$ cat src/rtl/mul4_fitness_scorer.sv
// Scores candidate 64-bit products against a shift-add golden multiply and
// accumulates bit-match totals per batch of vectors.
module mul4_fitness_scorer #(
  parameter int ACC_W = 24,
  parameter int CNT_W = 16
) (
  input  logic             clk,
  input  logic             rst,
  input  logic             in_valid,
  output logic             in_ready,
  input  logic [15:0]      a1,
  input  logic [15:0]      a0,
  input  logic [15:0]      b1,
  input  logic [15:0]      b0,
  input  logic [15:0]      y3,
  input  logic [15:0]      y2,
  input  logic [15:0]      y1,
  input  logic [15:0]      y0,
  input  logic             last,
  output logic             score_valid,
  input  logic             score_ready,
  output logic [ACC_W-1:0] score,
  output logic [CNT_W-1:0] vec_count,
  output logic [CNT_W-1:0] perfect_count,
  output logic [1:0]       dbg_state
);

  // Handshakes: a transfer happens on a rising edge where valid and ready are
  // both 1; valid holds its payload until then, ready never depends on valid.
  typedef enum logic [1:0] {IDLE = 2'd0, MUL = 2'd1, CMP = 2'd2, DONE = 2'd3} state_t;

  state_t             state_q, state_d;
  logic [63:0]        mcand_q, mcand_d;
  logic [31:0]        mplier_q, mplier_d;
  logic [63:0]        prod_q, prod_d;
  logic [63:0]        y_q, y_d;
  logic               last_q, last_d;
  logic [4:0]         bit_cnt_q, bit_cnt_d;
  logic [ACC_W-1:0]   score_q, score_d;
  logic [CNT_W-1:0]   vec_q, vec_d;
  logic [CNT_W-1:0]   perf_q, perf_d;
  logic               in_ready_q, in_ready_d;
  logic               score_valid_q, score_valid_d;

  logic [63:0]        match;
  logic [6:0]         pop;
  logic [ACC_W:0]     score_sum;

  always_comb begin
    match = ~(prod_q ^ y_q);
    pop   = '0;
    for (int i = 0; i < 64; i++) begin
      pop = pop + 7'(match[i]);
    end
    score_sum = {1'b0, score_q} + (ACC_W + 1)'(pop);

    state_d   = state_q;
    mcand_d   = mcand_q;
    mplier_d  = mplier_q;
    prod_d    = prod_q;
    y_d       = y_q;
    last_d    = last_q;
    bit_cnt_d = bit_cnt_q;
    score_d   = score_q;
    vec_d     = vec_q;
    perf_d    = perf_q;

    case (state_q)
      IDLE: begin
        if (in_valid && in_ready_q) begin
          mcand_d   = {32'd0, a1, a0};
          mplier_d  = {b1, b0};
          prod_d    = '0;
          y_d       = {y3, y2, y1, y0};
          last_d    = last;
          bit_cnt_d = '0;
          state_d   = MUL;
        end
      end
      MUL: begin
        // One multiplier bit per cycle, LSB first.
        if (mplier_q[0]) prod_d = prod_q + mcand_q;
        mcand_d   = mcand_q << 1;
        mplier_d  = mplier_q >> 1;
        bit_cnt_d = bit_cnt_q + 5'd1;
        if (bit_cnt_q == 5'd31) state_d = CMP;
      end
      CMP: begin
        score_d = score_sum[ACC_W] ? '1 : score_sum[ACC_W-1:0];
        if (vec_q != '1) vec_d = vec_q + CNT_W'(1);
        if ((prod_q == y_q) && (perf_q != '1)) perf_d = perf_q + CNT_W'(1);
        state_d = last_q ? DONE : IDLE;
      end
      DONE: begin
        if (score_ready) begin
          score_d = '0;
          vec_d   = '0;
          perf_d  = '0;
          state_d = IDLE;
        end
      end
      default: state_d = IDLE;
    endcase

    in_ready_d    = (state_d == IDLE);
    score_valid_d = (state_d == DONE);
  end

  always_ff @(posedge clk) begin
    if (rst) begin
      state_q       <= IDLE;
      mcand_q       <= '0;
      mplier_q      <= '0;
      prod_q        <= '0;
      y_q           <= '0;
      last_q        <= 1'b0;
      bit_cnt_q     <= '0;
      score_q       <= '0;
      vec_q         <= '0;
      perf_q        <= '0;
      in_ready_q    <= 1'b1;
      score_valid_q <= 1'b0;
    end else begin
      state_q       <= state_d;
      mcand_q       <= mcand_d;
      mplier_q      <= mplier_d;
      prod_q        <= prod_d;
      y_q           <= y_d;
      last_q        <= last_d;
      bit_cnt_q     <= bit_cnt_d;
      score_q       <= score_d;
      vec_q         <= vec_d;
      perf_q        <= perf_d;
      in_ready_q    <= in_ready_d;
      score_valid_q <= score_valid_d;
    end
  end

  assign in_ready      = in_ready_q;
  assign score_valid   = score_valid_q;
  assign score         = score_q;
  assign vec_count     = vec_q;
  assign perfect_count = perf_q;
  assign dbg_state     = state_q;

endmodule

$ cat config.mk
export PLATFORM = ihp-sg13g2
export DESIGN_NAME = mul4_fitness_scorer
export DESIGN_NICKNAME = d
export VERILOG_FILES = /design/src/rtl/mul4_fitness_scorer.sv
export SDC_FILE = /design/constraint.sdc
export NUM_CORES = 1
export LEC_CHECK = 0
export BUFFER_PORTS_ARGS = -buffer_cell sg13g2_buf_2
export CORE_MARGIN = 20
export CORE_UTILIZATION = 55
export DETAILED_ROUTE_END_ITERATION = 12
export PLACE_DENSITY_LB_ADDON = 0.12
export SYNTH_ARGS = -nofsm -noshare
export SYNTH_HDL_FRONTEND = slang
export SYNTH_SLANG_ARGS = --single-unit
$ cat constraint.sdc
create_clock -name clk -period 4.1 [get_ports clk]
set_input_delay 0.82 -clock clk [delete_from_list [all_inputs] [get_ports clk]]
set_output_delay 0.82 -clock clk [all_outputs]
set_load 0.05 [all_outputs]
### Yosys cells after proc, flatten, opt, wreduce, memory -nomap -nowiden

Cells that the tools add are included.

* register bits: 290
* bits of input ports: 133
* output and inout port bits: 60
* logic and storage cells: 129

* $add $sub $neg: 68
* eq/ne operators: 13
* mux-type cells: 22
* bitwise operators: 2
* reductions and logical operators: 12

Operator list (count)
* $add A7 B1 Y7: 57
* $pmux W64 S2: 2
* $mux W64: 3
* $add A64 B64 Y64: 1
* $eq A64 B64 Y1: 1
* $not A64 Y64: 1
* $pmux W16 S2: 2
* $pmux W32 S2: 1
* $xor A64 B64 Y64: 1
* $mux W16: 3
* $mux W24: 2
* $pmux W24 S2: 1
* $add A16 B1 Y16 const B: 2
* $mux W32: 1
* $ne A16 B16 Y1 const B: 2
* $add A24 B7 Y25: 1
* $ne A2 B2 Y1 const B: 5
* $pmux W5 S2: 1
* $reduce_and A3 Y1: 3
* $mux W2: 4
* $pmux W2 S4: 1
* $add A6 B1 Y7: 1
* $add A5 B1 Y6: 1
* $eq A2 B2 Y1 const B: 3
* other kinds (12): 17

### Depth between registers and ports, before layout

Gate-level depths: netlist of the first run.

* depth in word-level cells: 68
* depth in mapped cells: 33

### Least setup slack after synthesis of the first run

Ideal clock, no wire load.

* path kind: reg2reg
* start point: register prod_q[20]
* end point: register score_q[22], in the netlist score[22]
* library setup time: 138 ps
* arrival: 3893 ps
* required time: 3962 ps
* path slack: 69 ps
* stages on the path, launching flop included: 30
* path buffers: 7
* period minus slack after synthesis: 4031 ps
* cells stage by stage: dfrbpq_1 > buf_1 > xnor2_1 > xnor2_1 > xnor2_1 > xnor2_1 > buf_1 > mux2_1 > nor4_1 > xnor2_1 > buf_2 > and3_1 > buf_1 > nor2_1 > mux2_1 > nor4_1 > xnor2_1 > nand3b_1 > nand3_1 > and3_1 > buf_2 > nor4_1 > nor4_2 > nand2_2 > o21ai_1 > buf_8 > nand4_1 > buf_4 > or3_1 > a221oi_1

* cells in the longest elaborated chain, start to end: 49

RTL lines
* from (decl): RTL line 35 `logic [63:0] prod_q, prod_d;`
* from (signal assigned): RTL line 127 `prod_q <= prod_d;`
* $xor A64 B64 Y64: RTL line 50 `match = ~(prod_q ^ y_q);`
* $not A64 Y64: RTL line 50
* $add A7 B1 Y7 (44 in series): RTL line 53 `pop = pop + 7'(match[i]);`
* $add A24 B7 Y25: RTL line 55 `score_sum = {1'b0, score_q} + (ACC_W + 1)'(pop);`
* $mux W24: RTL line 89 `score_d = score_sum[ACC_W] ? '1 : score_sum[ACC_W-1:0];`
* $pmux W24 S2: RTL line 68 `case (state_q)`
* to (signal assigned): RTL line 131 `score_q <= score_d;`
* to (decl): RTL line 39 `logic [ACC_W-1:0] score_q, score_d;`

No other way between the ends.
A chain may end at the register's enable or synchronous reset.

### Final worst setup path of the first run

* start point: register y_q[50]
* end point: register score_q[22], in the netlist score[22]

* cells in the longest elaborated chain, start to end: 19

RTL lines
* from (decl): RTL line 36 `logic [63:0] y_q, y_d;`
* from (signal assigned): RTL line 128 `y_q <= y_d;`
* $xor A64 B64 Y64: RTL line 50
* $not A64 Y64: RTL line 50
* $add A7 B1 Y7 (14 in series): RTL line 53
* $add A24 B7 Y25: RTL line 55
* $mux W24: RTL line 89
* $pmux W24 S2: RTL line 68

No other way between the ends.

==> flow_metrics.tcl, run 1 <==
set metrics [dict create \
    critPathBufInv 6 \
    grt_max_degree 9 \
    rows 70 \
    numCtsBuffers 46 \
    hold_viol 0 \
    netlist_area_um2 39800 \
    via_count 21600 \
    grt_pass1_wl_mm 131 \
    synth_cells 3015 \
    routed_via_density 6.09 \
    postCtsHoldBufs 0 \
    route.metal4.wl_mm 4.28 \
    cts_max_level 3 \
    syn-mean-instance-area_um2 13.2 \
    p_leak_nw 1790 \
    track_usage_pct 11.3 \
    dieArea_um2 95400 \
    clk_path_buf_depth 3 \
    final.setup.worst_slack_ns -0.0920 \
    crit_arrival_ns 4.36 \
    yosysSeqAreaShare_pct 35.7 \
    finalNonFillerCells 3547 \
    final_max_slew_viol_count 0 \
    netlist.area_leader.share_pct 35.7 \
    drv_fanout 0 \
    yosys_warnings 1 \
    ys_types 36 \
    start_util_pct 56.0 \
    crit_path_start "y_q[50]" \
    die_x_um 309 \
    cts_tree "done" \
    status "complete, but fails checks" \
    max_freq_mhz 239 \
    final_cell_area_um2 45700 \
    dpl-instance-area_um2 43100 \
    peakVddDrop_mv 7.89 \
    fin_skew_ns 0.0120 \
    taps 0 \
    rsz0062_at_grt "true" \
    violations "negative setup slack" \
    min_to "mplier_q[28]" \
    hold_path.class "flip-flop to flip-flop" \
    hold_depth 2 \
    cpPeakStageDelay_ns 0.22 \
    multi_input_area_um2 22600 \
    gp_congestion 0.516 \
    core_um2 71000 \
    ys.flop_type "dfrbpq_1" \
    synth.largest_area_cell "dfrbpq_1" \
    worst_pin_slew_ns 0.717 \
    seqCellArea_um2 14200 \
    dr.pass1.iters 5 \
    ios 193 \
    dp_hpwl_mm 68.6 \
    wire_per_inst_um 24.0 \
    final.min_clock_period_ns 4.19 \
    power_density_nw_per_um2 201 \
    synth.area.top_cells "dfrbpq_1 (36%), a21oi_1 (9.6%), nand2_1 (8.3%)" \
    setup-violations-final 23 \
    rrSetupSlack_ns -0.09 \
    finalCritPeriodShare_pct 102 \
    cp_slowest_cell "xnor2_1" \
    ys_ff_latch 290 \
    clk_latency_ns 0.32 \
    startpoint_type "flip-flop" \
    wl_mm 85.1 \
    grt_remaining_overflow 0 \
    critPathTopFamily "compound AO/OA/AOI/OAI gates" \
    r2r_end "score[22]" \
    r2r_cells 28 \
    antenna_found_initial 0 \
    route.metal3.wl_mm 35.9 \
    grt_pass1_vias 20300 \
    power.total_mw 9.18 \
    fin_nets 3678 \
    dp_cells 3450 \
    crit_path_end_kind "flip-flop" \
    required_ns 4.27 \
    timing.max_cap.violations 0 \
    io_buffer_count 192 \
    drt_iter0_drc 1400 \
    antenna_left 0 \
    cts.sinks 290 \
    root_buffer "buf_8" \
    slew_headroom_pct 71.4 \
    crit_path_max_fanout 6 \
    clk_pin_slew_ns 0.03 \
    drive_gt1_share_pct 8.60 \
    num_antenna_cells 0 \
    finalSetupTns_ns -1.33 \
    final_util_pct 64.3 \
    hp-start "mplier_q[29]" \
    post-route-drc-count 0 \
    timing.rr.start "y_q[50]" \
    syn_to_final_growth_pct 14.9 \
    fp.dieH_um 309 \
    drt-metal2-wl_mm 44.9 \
    num-fill-cells 3786 \
    critical_path_class "flip-flop to flip-flop" \
]
==> placed cells by master (no fill, tap or decap), types with 10 or more instances in the layout <==
| master | Yosys | routed |
|---|---|---|
| nand2_1 | 453 | 452 |
| a21oi_1 | 420 | 413 |
| buf_1 | 312 | 328 |
| tiehi | 1 | 290 |
| dfrbpq_1 | 290 | 286 |
| nor2_1 | 284 | 283 |
| buf_2 | 25 | 212 |
| o21ai_1 | 206 | 206 |
| xnor2_1 | 178 | 178 |
| xor2_1 | 89 | 89 |
| nand3_1 | 85 | 85 |
| and2_1 | 80 | 80 |
| a21o_1 | 74 | 74 |
| nor3_1 | 70 | 68 |
| a22oi_1 | 54 | 54 |
| nand3b_1 | 52 | 52 |
| nand2b_1 | 50 | 50 |
| inv_1 | 49 | 49 |
| buf_16 | 1 | 41 |
| nand4_1 | 37 | 37 |
| nor4_1 | 35 | 27 |
| or2_1 | 27 | 27 |
| a221oi_1 | 25 | 25 |
| nor2b_1 | 23 | 23 |
| and3_1 | 19 | 19 |
| mux2_1 | 17 | 17 |
| or3_1 | 16 | 16 |
| nor4_2 | 4 | 12 |
| buf_8 | 7 | 12 |
| a21oi_2 | 3 | 10 |
==> how the worst max path moves through the flow <==
stage | endpoint | slack, ns | cells past startpoint
CTS | score[22] | 0.007 | 27
global placement | score[11] | -0.03 | 24
global route | score[22] | -0.46 | 26
finish | score[22] | -0.09 | 28
detailed placement | score[13] | -0.22 | 24
floorplan | score[22] | 0.07 | 29
==> state kept, by name (all words and copies together), names as in the netlist, 5 cells and up <==
signal	cells
prod_q	64
mplier_q	32
bit_cnt_q	5
score	24
y_q	64
vec_count	16
mcand_q	64
perfect_count	16
==> area by class of cell <==
| cell class | instances | area share (%) |
|---|---|---|
| flip-flops and latches | 290 | 31.1 |
| inverters | 49 | 0.584 |
| multi-input cells | 2322 | 49.5 |
| tie cells | 290 | 4.61 |
| clock buffers | 50 | 4.54 |
| repair buffers | 546 | 9.67 |
==> layer usage <==
metal	up-vias	track usage [%]	part of all wire [%]
Metal1	11100	-	-
Metal2	9765	28.8	53
Metal3	706	17.4	42
Metal4	8	0.305	5.0
Metal5	-	0	0.11
==> worst reg2reg max path: cells and delay by family, from the launching register on <==
kind,cells,stage delay (ns)
AOI/OAI and AO/OA,8,1.21
and+or+nand+nor,9,1.14
xor gates and xnor gates,5,0.84
buffers and inverters,6,0.66
DFF,1,0.18
==> cells in the mapped netlist (27+ instances only) <==
cell type	number
a21o_1	74
a21oi_1	420
a22oi_1	54
and2_1	80
buf_1	312
dfrbpq_1	290
inv_1	49
nand2_1	453
nand2b_1	50
nand3_1	85
nand3b_1	52
nand4_1	37
nor2_1	284
nor3_1	70
nor4_1	35
o21ai_1	206
or2_1	27
xnor2_1	178
xor2_1	89
==> what timing repair did <==
item / 4_1_cts / 5_1_grt
resized for setup: 5 / 27
pin swaps: 13 / 54
setup endpoints to repair: 24 / 27
setup buffers: 14 / 33
==> kinds of logic after synthesis <==
family | Yosys count | share of synthesized area (%)
simple gates | 1256 | 26.8
compound gates | 782 | 19.1
buf+inv | 402 | 7.76
flops | 290 | 35.7
xor+xnor | 267 | 9.75
mux | 17 | 0.776
other cells | 1 | 0.0183
==> per-stage QoR <==
stage                     hold slack, ns  setup WS, ns
final                              0.300       -0.0920
after global routing               0.319        -0.456
after CTS                          0.302       0.00684
after detailed placement           0.295        -0.223
after global placement             0.290       -0.0275
after floorplan                    0.278        0.0689
==> report_power, final <==
group / switching (mW) / total, mW / internal (mW)
combinational: 1.59 / 2.72 / 1.13
sequential: 0.0537 / 3.99 / 3.93
clock: 0.866 / 2.48 / 1.61
total: 2.51 / 9.18 / 6.67
(Power assumes the default switching activity.)
==> inputs of run 2 (changes only) <==
CORE_UTILIZATION = 40   (was 55)
==> run 2 against run 1 <==
Compared with the run above: combinational power rose by 9.6%; highest routed layer is now Metal4; sequential share of layout area fell by 0.83 points; the flow still finishes with violations (negative setup slack); sequential power barely moved; count of clock-buffer cells in the layout did not move; cell count rose by 3.6%; worst hold slack barely moved.
==> flow_metrics.tcl, run 2 (same netlist as run 1, synthesis figures left out) <==
set metrics [dict create \
    status "complete, but fails checks" \
    violations "negative setup slack" \
    dpl-instance-area_um2 44000 \
    root_buffer "buf_16" \
    rrSetupSlack_ns -0.18 \
    grt_pass1_wl_mm 143 \
    final.setup.worst_slack_ns -0.177 \
    cts_max_level 3 \
    timing.rr.start "prod_q[36]" \
    hold_viol 0 \
    core_um2 97600 \
    postCtsHoldBufs 0 \
    crit_path_start "prod_q[36]" \
    slew_headroom_pct 76.2 \
    clk_path_buf_depth 3 \
    final.min_clock_period_ns 4.28 \
    p_leak_nw 3340 \
    grt_remaining_overflow 0 \
    cts.sinks 290 \
    setup-violations-final 24 \
    routed_via_density 5.85 \
    top_regs "mcand_q: 64 flops, prod_q: 64 flops, y_q: 64 flops" \
    start_util_pct 40.7 \
    track_usage_pct 9.47 \
    num_antenna_cells 0 \
    numCtsBuffers 46 \
    taps 0 \
    drive_gt1_share_pct 8.76 \
    required_ns 4.25 \
    final_cell_mix "nand2_1 (452), buf_1 (446), a21oi_1 (408)" \
    hold_path.class "flip-flop to flip-flop" \
    startpoint_type "flip-flop" \
    critPathCapture "score[15]" \
    final_util_pct 48.1 \
    worst_pin_slew_ns 0.597 \
    gp_congestion 0.538 \
    cpPeakStageDelay_ns 0.35 \
    timing.max_cap.violations 0 \
    io_buffer_count 192 \
    fin_skew_ns 0.0156 \
    crit_arrival_ns 4.43 \
    antenna_left 0 \
    dp_hpwl_mm 77.5 \
    clk_latency_ns 0.29 \
    grt_max_degree 9 \
    dr.pass1.iters 4 \
    peakVddDrop_mv 7.62 \
    final_max_slew_viol_count 0 \
    final_cell_area_um2 46900 \
    finalSetupTns_ns -2.95 \
    wl_mm 94.6 \
    combinationalPowerShare_pct 30.9 \
    cellInternalPower_mw 6.94 \
    post-route-drc-count 0 \
    p_seq_share_pct 41.2 \
    r2r_end "score[15]" \
    grt_pass1_vias 21000 \
    pwr-share-clk_pct 27.9 \
    syn_to_final_growth_pct 18.1 \
    r2r_cells 30 \
    wire_per_inst_um 25.8 \
    drv_fanout 0 \
    drt_iter0_drc 1102 \
    max_freq_mhz 234 \
    cp_slowest_cell "a221oi_1" \
    switching_power_mw 2.73 \
    crit_path_max_fanout 7 \
    clk_pin_slew_ns 0.02 \
    critical_path_class "flip-flop to flip-flop" \
    fin_nets 3805 \
    cts_tree "done" \
    power_density_nw_per_um2 206 \
    mostFrequentLayoutCell "nand2_1" \
    rsz0062_at_grt "true" \
    rows 82 \
    dieArea_um2 126000 \
    crit_path_end_kind "flip-flop" \
    ios 193 \
    fp.dieH_um 355 \
    finalCritPeriodShare_pct 104 \
    power.total_mw 9.67 \
    switching_share_pct 28.2 \
    die_x_um 355 \
    via_count 21500 \
    antenna_found_initial 0 \
]
-- run 2: cell types whose count changed in the layout (fill, tap and decap cells not counted), moves of 3 or more --
cell	delta
a21oi_2	+5
a21oi_1	-5
buf_1	+118
buf_16	+10
buf_2	+3
buf_8	-4
-- run 2: worst max-delay path: cells and delay by family, from the launching register on --
family / cells / cell delay [ns]
compound gates: 8 / 1.12
xor+xnor: 6 / 0.94
simple gates: 8 / 1.12
flops: 1 / 0.19
buf+inv: 8 / 0.78
-- run 2: what timing repair did --
action                     CTS  global route
pin swaps                   29            70
setup buffers               27            31
setup endpoints to repair   24            25
resized for setup           14            31
-- run 2: power by group through the flow --
stage | Clock (mW) | Sequential [mW] | Combinational (mW)
4_1_cts | 2.74 | 3.99 | 2.84
2_1_floorplan | 0 | 3.99 | 1.98
3_3_place_gp | 0 | 4.02 | 2.64
5_1_grt | 2.85 | 3.99 | 3.28
3_5_place_dp | 0 | 4.02 | 2.71
6_report | 2.70 | 3.99 | 2.98
-- run 2: through the flow --
step                      cells  setup slack [ns]  hold WS [ns]
after floorplan            3304            0.0689         0.278
after global placement     3566           -0.0759         0.289
after detailed placement   3566            -0.221         0.297
after CTS                  3643           0.00253         0.304
after global routing       3674            -0.560         0.314
final                      3674            -0.177         0.300
-- run 2: metal layers --
metal	GRT usage, %	share of wire [%]	vias to the layer above	wire (um)
Metal1	-	-	11400	-
Metal2	21.5	49	9588	46100
Metal3	16.6	48	552	45200
Metal4	0.213	3.6	0	3360
Metal5	0	0	-	0
-- run 2: how the worst min path moves through the flow --
stage | slack [ns] | start | end | depth (start not counted)
after floorplan | 0.28 | last_q | last_q | 2
after global placement | 0.29 | mplier_q[26] | mplier_q[25] | 2
after detailed placement | 0.30 | mplier_q[14] | mplier_q[13] | 2
after CTS | 0.30 | mplier_q[14] | mplier_q[13] | 2
after global routing | 0.31 | mplier_q[31] | mplier_q[30] | 2
final | 0.30 | mplier_q[14] | mplier_q[13] | 2
-- run 2: layout make-up --
cell class	instances	area, um^2
Fill cell	6029	50700
Multi-Input combinational cell	2322	22600
Sequential cell	290	14200
Timing Repair Buffer	673	5460
Clock buffer	50	2270
Tie cell	290	2100
Inverter	49	267
